===== config.mk =====
export PLATFORM = ihp-sg13g2
export DESIGN_NAME = alu_sequencer
export DESIGN_NICKNAME = d
export VERILOG_FILES = /design/src/rtl/alu_sequencer.sv
export SDC_FILE = /design/constraint.sdc
export NUM_CORES = 1
export LEC_CHECK = 0
export BUFFER_PORTS_ARGS = -buffer_cell sg13g2_buf_2
export CAP_MARGIN = 20
export CORE_ASPECT_RATIO = 1.75
export CORE_MARGIN = 30
export CORE_UTILIZATION = 35
export DETAILED_ROUTE_END_ITERATION = 8
export SYNTH_ARGS = -nofsm -noshare
export SYNTH_HDL_FRONTEND = slang
export SYNTH_SLANG_ARGS = --single-unit

===== constraint.sdc =====
create_clock -name clk -period 1.6 [get_ports clk]
set_input_delay 0 -clock clk [delete_from_list [all_inputs] [get_ports clk]]
set_output_delay 0 -clock clk [all_outputs]
set_load 0.01 [all_outputs]

===== src/rtl/alu_sequencer.sv =====
// Command-driven sequencer for an 8-bit ALU datapath: accumulator, operand, one-hot select and overflow handling.
// Optional ALU_SEQ_SATURATE_EN: a qualified overflow saturates the result and completes normally instead of erroring.
//
// state | meaning
// ------+-------------------------------------------------------------
// OFF   | parked; on=1 moves to READY; accumulator retained
// READY | cmd_ready=1 while on=1; accepts one command
// EXEC  | ALU inputs driven; non-MULT result sampled at end of cycle
// WAIT  | MULT latency beyond the first cycle, timed by down-counter
// RESP  | response presented until rsp_ready
// ERROR | overflow response presented until rsp_ready
module alu_sequencer #(
  parameter int WIDTH    = 8,
  parameter int MULT_LAT = 2
) (
  input  logic             clk,
  input  logic             rst,
  input  logic             on,
  input  logic             cmd_valid,
  output logic             cmd_ready,
  input  logic             cmd_load,
  input  logic [2:0]       cmd_op,
  input  logic [WIDTH-1:0] cmd_operand,
  output logic [WIDTH-1:0] alu_a,
  output logic [WIDTH-1:0] alu_b,
  output logic [6:0]       alu_sel,
  input  logic [WIDTH-1:0] alu_result,
  input  logic             alu_overflow,
  output logic             rsp_valid,
  input  logic             rsp_ready,
  output logic [WIDTH-1:0] rsp_data,
  output logic             rsp_error,
  output logic             error,
  output logic [2:0]       state
);

  typedef enum logic [2:0] {
    S_OFF   = 3'd0,
    S_READY = 3'd1,
    S_EXEC  = 3'd2,
    S_WAIT  = 3'd3,
    S_RESP  = 3'd4,
    S_ERROR = 3'd5
  } state_t;

  localparam bit         HAS_WAIT  = (MULT_LAT > 1);
  localparam logic [2:0] WAIT_INIT = 3'(HAS_WAIT ? MULT_LAT - 2 : 0);

  state_t     st;
  logic [2:0] cnt;
  logic [6:0] sel_dec;
  logic       qual_ovf;
  logic       sample_now;

  assign state     = st;
  assign cmd_ready = (st == S_READY) && on;
  assign rsp_valid = (st == S_RESP) || (st == S_ERROR);

  assign sel_dec  = 7'(8'd1 << cmd_op);
  // Overflow only means something for the arithmetic ops.
  assign qual_ovf = alu_overflow && (alu_sel[4] || alu_sel[5] || alu_sel[6]);
  assign sample_now = ((st == S_EXEC) && (!alu_sel[6] || !HAS_WAIT)) ||
                      ((st == S_WAIT) && (cnt == 3'd0));

`ifdef ALU_SEQ_SATURATE_EN
  logic [WIDTH-1:0] sat_val;
  assign sat_val = alu_sel[5] ? '0 : '1;
`endif

  always_ff @(posedge clk or negedge rst) begin
    if (!rst) begin
      st        <= S_OFF;
      cnt       <= '0;
      alu_a     <= '0;
      alu_b     <= '0;
      alu_sel   <= '0;
      rsp_data  <= '0;
      rsp_error <= 1'b0;
      error     <= 1'b0;
    end else begin
      case (st)
        S_OFF: begin
          if (on) st <= S_READY;
        end
        S_READY: begin
          if (!on) begin
            st <= S_OFF;
          end else if (cmd_valid) begin
            error <= 1'b0;
            if (cmd_load) begin
              alu_a     <= cmd_operand;
              rsp_data  <= cmd_operand;
              rsp_error <= 1'b0;
              st        <= S_RESP;
            end else if (cmd_op == 3'd7) begin
              rsp_data  <= alu_a;
              rsp_error <= 1'b1;
              st        <= S_RESP;
            end else begin
              alu_b   <= cmd_operand;
              alu_sel <= sel_dec;
              st      <= S_EXEC;
            end
          end
        end
        S_EXEC, S_WAIT: begin
          if (sample_now) begin
            rsp_data <= alu_result;
            alu_sel  <= '0;
            if (qual_ovf) begin
              error     <= 1'b1;
              rsp_error <= 1'b1;
`ifdef ALU_SEQ_SATURATE_EN
              alu_a    <= sat_val;
              rsp_data <= sat_val;
              st       <= S_RESP;
`else
              st <= S_ERROR;
`endif
            end else begin
              alu_a     <= alu_result;
              rsp_error <= 1'b0;
              st        <= S_RESP;
            end
          end else if (st == S_EXEC) begin
            cnt <= WAIT_INIT;
            st  <= S_WAIT;
          end else begin
            cnt <= cnt - 3'd1;
          end
        end
        S_RESP, S_ERROR: begin
          if (rsp_ready) st <= on ? S_READY : S_OFF;
        end
        default: st <= S_OFF;
      endcase
    end
  end

endmodule


# ---- Yosys cells after proc, flatten, opt, wreduce, memory -nomap -nowiden
# Cells that the tools add are included.
dict set report op_classes {
  n_eq_ne 19
  shifts 1
  mux 42
  n_reduce_logical 21
  add_sub_neg 1
  bitwise_logic 3
}
# op count
set ops {}
lappend ops {{$mux W8} 10}
lappend ops {{$mux W7} 5}
lappend ops {{$pmux W8 S2} 2}
lappend ops {{$mux W3} 9}
lappend ops {{$ne A2 B2 Y1 const B} 10}
lappend ops {{$reduce_and A5 Y1} 3}
lappend ops {{$pmux W7 S2} 1}
lappend ops {{$mux W1} 12}
lappend ops {{$pmux W3 S4} 1}
lappend ops {{$reduce_and A6 Y1} 2}
lappend ops {{$eq A3 B3 Y1 const B} 3}
lappend ops {{$shl A1 B3 Y7 const A} 1}
lappend ops {{$eq A3 B2 Y1 const B} 2}
lappend ops {{$logic_not A3 Y1} 2}
lappend ops {{$ne A3 B3 Y1 const B} 2}
lappend ops {{$logic_and A1 B1 Y1} 4}
lappend ops {{$logic_or A1 B1 Y1} 4}
lappend ops {{$pmux W1 S2} 2}
lappend ops {{$reduce_and A4 Y1} 1}
lappend ops {{$reduce_or A2 Y1} 2}
lappend ops {{$eq A3 B1 Y1 const B} 1}
lappend ops {{$ne A3 B2 Y1 const B} 1}
lappend ops {{$not A1 Y1} 3}
lappend ops {{$sub A3 B1 Y3 const B} 1}
lappend ops {{3 further kinds} 3}
dict set report word_totals {
  word_cells 95
  out_inout_bits 38
  reg_bits 39
}

# ---- Depth between registers and ports, before layout
# Gate-level depths: netlist (run 1).
dict set report logic_depth {
  depth_word 6
  mapped_depth 7
  depth_no_buf 5
}

# ---- Worst setup path after synthesis (run 1)
# No wires, ideal clock.
dict set report synth_path {
  path_kind {reg2reg}
  from {register st[2] (netlist: state[2])}
  to {register rsp_data[1]}
  arrival_ns 1.067
  synth_period_minus_slack_ns 1.189
  slack_ns 0.411
  path_buffers 1
  stages_incl_launch_ff 6
  t_required_ns 1.478
  path_cell_list {dfrbpq_1 > inv_1 > nand4_1 > a221oi_1 > buf_2 > mux2_1}
}
dict set report synth_via {
  elab_chain_cells 5
  word_cells_on_any_way 14
  cone_classes {eq/ne (7); mux (1); reduce/logical (6)}
}
# item line_no
set synth_lines {}
lappend synth_lines {{from (decl)} 49} ;# state_t st;
lappend synth_lines {{from (signal assigned)} 133} ;# if (rsp_ready) st <= on ? S_READY : S_OFF;
lappend synth_lines {{$eq A3 B2 Y1 (on tied branches)} {62, 81, 63}}
lappend synth_lines {{$logic_and A1 B1 Y1 (on tied branches)} {62, 63}}
lappend synth_lines {{$logic_or A1 B1 Y1} 62} ;# assign sample_now = ((st == S_EXEC) && (!alu_sel[6] || !HAS_WAIT)) ||
lappend synth_lines {{$ne A2 B2 Y1 (no source line)} -}
lappend synth_lines {{$reduce_and A5 Y1 (no source line)} -}
lappend synth_lines {{to (signal assigned)} 92} ;# rsp_data <= cmd_operand;
lappend synth_lines {{to (signal assigned)} 96} ;# rsp_data <= alu_a;
lappend synth_lines {{to (signal assigned)} 108} ;# rsp_data <= alu_result;
lappend synth_lines {{to (decl)} 31} ;# output logic [WIDTH-1:0] rsp_data,
# Parallel ways exist; a longest one is shown, timed or not.
# A chain may end at the register's enable or synchronous reset.

# ---- Worst setup path in the final report (run 1)
dict set report layout_path {
  from {register st[0] (netlist: state[0])}
  to {register alu_a[2]}
}
dict set report layout_via {
  elab_chain_cells 5
  word_cells_on_any_way 15
  cone_classes {eq/ne (8); mux (1); reduce/logical (6)}
}
# item line_no
set layout_lines {}
lappend layout_lines {{$eq A3 B2 Y1 (on tied branches)} {62, 81, 63}}
lappend layout_lines {{$logic_and A1 B1 Y1 (on tied branches)} {62, 63}}
lappend layout_lines {{$logic_or A1 B1 Y1} 62}
lappend layout_lines {{$ne A2 B2 Y1 (no source line)} -}
lappend layout_lines {{$reduce_and A6 Y1 (no source line)} -}
lappend layout_lines {{to (signal assigned)} 91} ;# alu_a <= cmd_operand;
lappend layout_lines {{to (signal assigned)} 121} ;# alu_a <= alu_result;
lappend layout_lines {{to (decl)} 24} ;# output logic [WIDTH-1:0] alu_a,
# Parallel ways exist; a longest one is shown, timed or not.

==> results.md, run 1 <==
* Req. time, crit path at 1710 ps
* Min cycle time layout at 1360 ps
* Final #Nets at 321
* Hold Path Depth at 3
* Placed Area at 0.00416 mm²
* Post-CTS Setup Bufs at 0
* First-pass GRT wire length at 12800 µm
* RSZ-0062 raised after global routing: false
* Post-DP HPWL at 7360 µm
* Relative slew slack at 0.815
* Htree depth at 3
* IO Port Bufs at 63
* Via Count at 1730
* Dpl cells at 275
* Min-delay src: cmd_op[0]
* Starting Density at 0.353
* Max stage delay on crit path at 290 ps
* Mean number of vias per cell at 5.88
* Layout cell share with drive strength beyond 1 at 0.255
* Core Region at 0.00997 mm²
* Max-fanout violation count at 0
* Slowest cell on crit path: nand2_2
* Leakage at 366 nW
* CTS Root Cell: buf_4
* Outcome: completed
* Syn Area/Cell at 17.4 µm²
* Clock buffer count from CTS at 9
* Remaining antenna violation count after routing at 0
* Die area at 0.0262 mm²
* Post-route clock period utilization at 0.852
* Setup CP Type: flop to flop
* Vias in the first global route at 1742
* Wirelength per Cell at 30.1 µm
* Yosys cell types at 22
* Slew Viols, Final at 0
* R2R Path End: alu_a[2]
* Number of diodes at 0
* Max-Cap Viols at 0
* Synth Register Bits at 39
* PD cells at 820 mW/mm²
* Design area at 0.00445 mm²
* Worst Skew at 3.99 ps
* Final worst slack at 236 ps
* Synth Instances at 202
* DR iter-0 viols at 128
* CP Data Arrival Time at 1470 ps
* All-layer global routing usage at 0.0475
* Row count at 35
* Worst-path fanout max at 8
* I/O pin cnt at 64
* Setup TNS at 0 ps
* Residual DRC count at 0
* Antenna violations before repair at 0
* Die W at 136 µm
* Worst hold path class: input port to flop
* Die Ht at 193 µm
* Final Hold Fails at 0
* Hold Buf Count CTS at 9
* Worst Tran Pin Value at 463 ps
* Clock sinks at 39
* RePlAce Congestion at 0.513
* Crit Reg-Reg Startpoint: state[0]
* R2R depth at 6
* Final setup fails at 0
* Worst-skew pair later-pin latency at 230 ps
* Largest net degree at the start of global routing at 9
* Fmax at 733 MHz
* Setup crit end kind: flop
* Final WL at 8840 µm
* Post_cts resized at 0
* Synthesis-to-layout area growth at 26.4%
* Worst slack, placed at 252 ps
* VDD IR max at 0.00373 V
* Crit-path cells: inv_1 -> nor3_1 -> buf_1 -> a221oi_1 -> nand2_2 -> mux2_1
* Tapcell count at 0
* Max clock buf depth at 2
* Clk pin slew, worst setup/hold paths at 40 ps
* Sequential share of the synthesized area at 0.543
* CTS tree: built
* Drt first pass iters at 4
* Synthesized area at 0.00352 mm²
* Remaining global-route overflow at 0
* Critical Path Source Type: flop
* Hold slack at 50.9 ps
* Hold EP: alu_sel[2]
* FF-to-FF setup slack at 240 ps
* Net count after synthesis at 228
* Post-route insts no fill at 294
* Ys Warns at 1
==> registers in the layout (all words and copies together) (netlist names) <==
name	count
rsp_data	8
rsp_error	1
error	1
alu_b	8
alu_sel	7
alu_a	8
cnt	3
state	3
==> final cells by class <==
class	instances	area (µm²)
inverter	14	76.2
clock buffer	9	131
multi-input combinational	139	1460
sequential	39	1910
timing repair buffer	92	867
clock inverter	1	5.44
fill	621	5520
==> metal layers <==
layer	share of wire	track usage	wire length (µm)	up-vias
Metal1	-	-	-	914
Metal4	0.0097	0	86	0
Metal2	0.58	0.128	5160	793
Metal3	0.41	0.0685	3590	23
Metal5	0	0	0	-
==> metrics by stage <==
step | utilization | power [mW]
after floorplan | - | 2.67
after global placement | 0.417 | 3.25
after detailed placement | 0.417 | 3.26
after CTS | 0.446 | 3.70
after global routing | 0.446 | 3.86
final | 0.446 | 3.64
==> logic make-up (layout without fill, tap and decap cells) <==
group	count (synthesis)	in the layout	share of synthesized area
buffers and inverters	24	116	0.0433
AOI/OAI and AO/OA	52	52	0.143
muxes	23	23	0.119
and+or+nand+nor	64	64	0.152
DFF	39	39	0.543
==> where the power goes <==
| part | total, mW | internal, mW | switching [mW] |
|---|---|---|---|
| logic | 1.15 | 0.595 | 0.552 |
| clock network | 0.420 | 0.208 | 0.212 |
| registers | 2.08 | 1.90 | 0.177 |
==> how the worst max path moves through the flow <==
| stage | startpoint | endpoint | slack, ps | cells after the start |
|---|---|---|---|---|
| 6_report | state[0] | alu_a[2] | 240 | 6 |
| 5_1_grt | state[1] | alu_a[2] | 110 | 4 |
| 4_1_cts | state[0] | alu_a[2] | 230 | 6 |
| 3_5_place_dp | state[0] | alu_a[2] | 250 | 6 |
| 3_3_place_gp | state[2] | alu_a[0] | 260 | 5 |
| 2_1_floorplan | state[2] | rsp_data[1] | 410 | 5 |
==> critical path, delay by kind of cell (launching register included) <==
family,cells,cell delay (ps)
DFF,1,220
muxes,1,190
buffers and inverters,2,220
and+or+nand+nor,2,370
AOI/OAI and AO/OA,1,260
==> Yosys cell counts <==
| cell | n | area (µm²) |
|---|---|---|
| dfrbpq_1 | 39 | 1910 |
| o21ai_1 | 30 | 272 |
| mux2_1 | 23 | 417 |
| nand2_1 | 23 | 167 |
| a21oi_1 | 15 | 136 |
| inv_1 | 14 | 76.2 |
| nor2b_1 | 14 | 127 |
| nor2_1 | 9 | 65.3 |
| buf_1 | 8 | 58.1 |
| nor3_1 | 6 | 54.4 |
| a221oi_1 | 4 | 58.1 |
| nand2b_1 | 3 | 27.2 |
| a21o_1 | 2 | 25.4 |
| buf_2 | 2 | 18.1 |
| nand4_1 | 2 | 21.8 |
| nor4_1 | 2 | 21.8 |
| a22oi_1 | 1 | 10.8 |
| and2_1 | 1 | 9.07 |
| nand2_2 | 1 | 10.9 |
| nand3_1 | 1 | 9.07 |
| nand3b_1 | 1 | 12.7 |
| or2_1 | 1 | 9.07 |
==> placed cells by master (no fill, tap or decap) <==
master         synthesis  layout
nand4_1                2       2
or2_1                  1       1
nand2_1               23      23
nand3_1                1       1
a22oi_1                1       1
nand2_2                1       1
a21o_1                 2       2
nor3_1                 6       6
buf_2                  2      65
nor4_1                 2       2
inv_1                 14      15
a21oi_1               15      15
and2_1                 1       1
nor2_1                 9       9
nand3b_1               1       1
dfrbpq_1              39      39
nand2b_1               3       3
o21ai_1               30      30
a221oi_1               4       4
nor2b_1               14      14
buf_4                  0       9
mux2_1                23      23
dlygate4sd3_1          0       9
buf_1                  8      18
Note: power is estimated with default switching activity, not from simulation.
==> run 2: changes to the inputs <==
- MAX_ROUTING_LAYER: default -> Metal4
==> results.md, run 2 (synthesis gave the netlist of run 1 again) <==
* Critical Path Stages at 6 (unchanged)
* Antenna violations before repair at 0 (unchanged)
* Max-fanout violation count at 0 (unchanged)
* Biggest regs: alu_a (8), alu_b (8), rsp_data (8)
* CP Data Arrival Time at 1490 ps (+20 ps)
* Layout cell share with drive strength beyond 1 at 0.255 (unchanged)
* Min cycle time layout at 1380 ps (+19.7 ps)
* Row count at 35 (unchanged)
* Leakage at 366 nW (unchanged)
* Residual DRC count at 0 (unchanged)
* Relative slew slack at 0.812 (-0.00314)
* Worst hold path class: input port to flop
* Worst Skew at 3.97 ps (-0.0158 ps)
* RSZ-0062 raised after global routing: false
* Clk pin slew, worst setup/hold paths at 40 ps (about the same)
* Die Ht at 193 µm (unchanged)
* Number of diodes at 0 (unchanged)
* Setup TNS at 0 ps (unchanged)
* Wirelength per Cell at 30.0 µm (about the same)
* IO Port Bufs at 63 (unchanged)
* Final worst slack at 216 ps (-19.7 ps)
* Mean number of vias per cell at 5.89 (about the same)
* Setup crit end kind: flop
* Tapcell count at 0 (unchanged)
* Hold Path Depth at 3 (unchanged)
* VDD IR max at 0.00373 V (about the same)
* Sw Share at 0.258 (-0.000387)
* WL Metal4 at 117 µm (+36%)
* Core Region at 0.00997 mm² (unchanged)
* Crit path buffers/inverters at 2 (unchanged)
* CTS Root Cell: buf_4
* Setup CP Type: flop to flop
* Clock sinks at 39 (unchanged)
* Final core utilization at 0.446 (unchanged)
* Critical Path Source Type: flop
* Hold slack at 51.6 ps (+0.703 ps)
* Slew Viols, Final at 0 (unchanged)
* Commonest cells after routing, fill and taps aside: buf_2, dfrbpq_1, o21ai_1, nand2_1, mux2_1
* Crit-path leading delay family: simple AND/OR/NAND/NOR gates
* First-pass GRT wire length at 12900 µm (+0.51%)
* Worst Tran Pin Value at 471 ps (+7.88 ps)
* Crit-path cells: inv_1 -> nor3_1 -> buf_1 -> a221oi_1 -> nand2_2 -> mux2_1
* Clk pwr share at 0.115 (about the same)
* Max stage delay on crit path at 290 ps (about the same)
* Post_cts resized at 0 (unchanged)
* Remaining global-route overflow at 0 (unchanged)
* Worst-path fanout max at 8 (unchanged)
* DR iter-0 viols at 123 (-3.9%)
* Drt first pass iters at 4 (unchanged)
* Via Count at 1731 (+0.058%)
* Clock buffer count from CTS at 9 (unchanged)
* Die area at 0.0262 mm² (unchanged)
* Req. time, crit path at 1710 ps (about the same)
* Comb power frac at 0.315 (about the same)
* Final #Nets at 321 (unchanged)
* Max clock buf depth at 2 (unchanged)
* WL Metal3 at 3560 µm (-0.70%)
* Length of routed wiring on Metal2 at 5160 µm (-0.14%)
* Final WL at 8830 µm (about the same)
* Outcome: completed
* Fmax at 723 MHz (-1.4%)
* Vias in the first global route at 1759 (+0.98%)
* Synthesis-to-layout area growth at 26.4% (unchanged)
* Max-Cap Viols at 0 (unchanged)
* Die W at 136 µm (unchanged)
* Worst slack, placed at 252 ps (unchanged)
* Largest net degree at the start of global routing at 9 (unchanged)
* Htree depth at 3 (unchanged)
* Remaining antenna violation count after routing at 0 (unchanged)
* PD cells at 820 mW/mm² (about the same)
* Commonest non-fill, non-tap cell in the layout: buf_2
* Post-DP HPWL at 7360 µm (unchanged)
* Starting Density at 0.353 (unchanged)
* Sequential share of power at 0.570 (about the same)
* Slowest cell on crit path: nand2_2
* Pint at 2.70 mW (about the same)
* Final setup fails at 0 (unchanged)
* I/O pin cnt at 64 (unchanged)
* CTS tree: built
* Worst-skew pair later-pin latency at 230 ps (about the same)
* RePlAce Congestion at 0.634 (+24%)
* Switch Pwr at 0.940 mW (-0.20%)
* R2R depth at 6 (unchanged)
* All-layer global routing usage at 0.0657 (+0.0182)
* Final Hold Fails at 0 (unchanged)
* Post-route clock period utilization at 0.865 (+0.0123)
[run 2: repair_timing]
item	CTS	global route
setup buffers	0	0
hold buffers	9	0
endpoints found under the hold margin	11	0
[run 2: stage by stage]
stage | instances | total power [mW] | cell area, µm²
global route | 294 | 3.86 | 4450
detailed placement | 275 | 3.26 | 4160
CTS | 294 | 3.70 | 4450
floorplan | 202 | 2.67 | 3520
global placement | 275 | 3.25 | 4160
finish | 294 | 3.64 | 4450
[run 2: layout make-up]
type                            count  area, µm²
Fill cell                         621       5520
Clock inverter                      1       5.44
Inverter                           14       76.2
Timing Repair Buffer               92        867
Clock buffer                        9        131
Multi-Input combinational cell    139       1460
Sequential cell                    39       1910
[run 2: final timing paths]
path	startpoint	end	slack, ps
worst max-delay path	state[0]	alu_a[2]	220
worst min-delay path	cmd_op[0]	alu_sel[2]	50
worst max register to register	state[0]	alu_a[2]	220
worst min register to register	alu_b[1]	alu_b[1]	280
max in group asynchronous	rst	alu_sel[0]	830
min in group asynchronous	rst	state[1]	360
[run 2: metal layers]
layer,global-route usage,vias up,share of wire
Metal2,0.128,786,0.58
Metal4,0,0,0.013
Metal5,-,-,0
Metal3,0.0683,30,0.40
Metal1,-,915,-
[run 2: power by group through the flow]
| stage | Combinational [mW] | Clock [mW] | Sequential, mW |
|---|---|---|---|
| 4_1_cts | 1.18 | 0.432 | 2.08 |
| 3_3_place_gp | 1.16 | 0 | 2.09 |
| 3_5_place_dp | 1.17 | 0 | 2.10 |
| 2_1_floorplan | 0.534 | 0 | 2.14 |
| 5_1_grt | 1.28 | 0.469 | 2.11 |
| 6_report | 1.15 | 0.419 | 2.08 |
[run 2: worst reg2reg max path, delay by kind of cell (launching register included)]
family	cells	stage delay (ps)
compound gates	1	270
buf+inv	2	220
flops	1	220
mux	1	190
simple gates	2	370
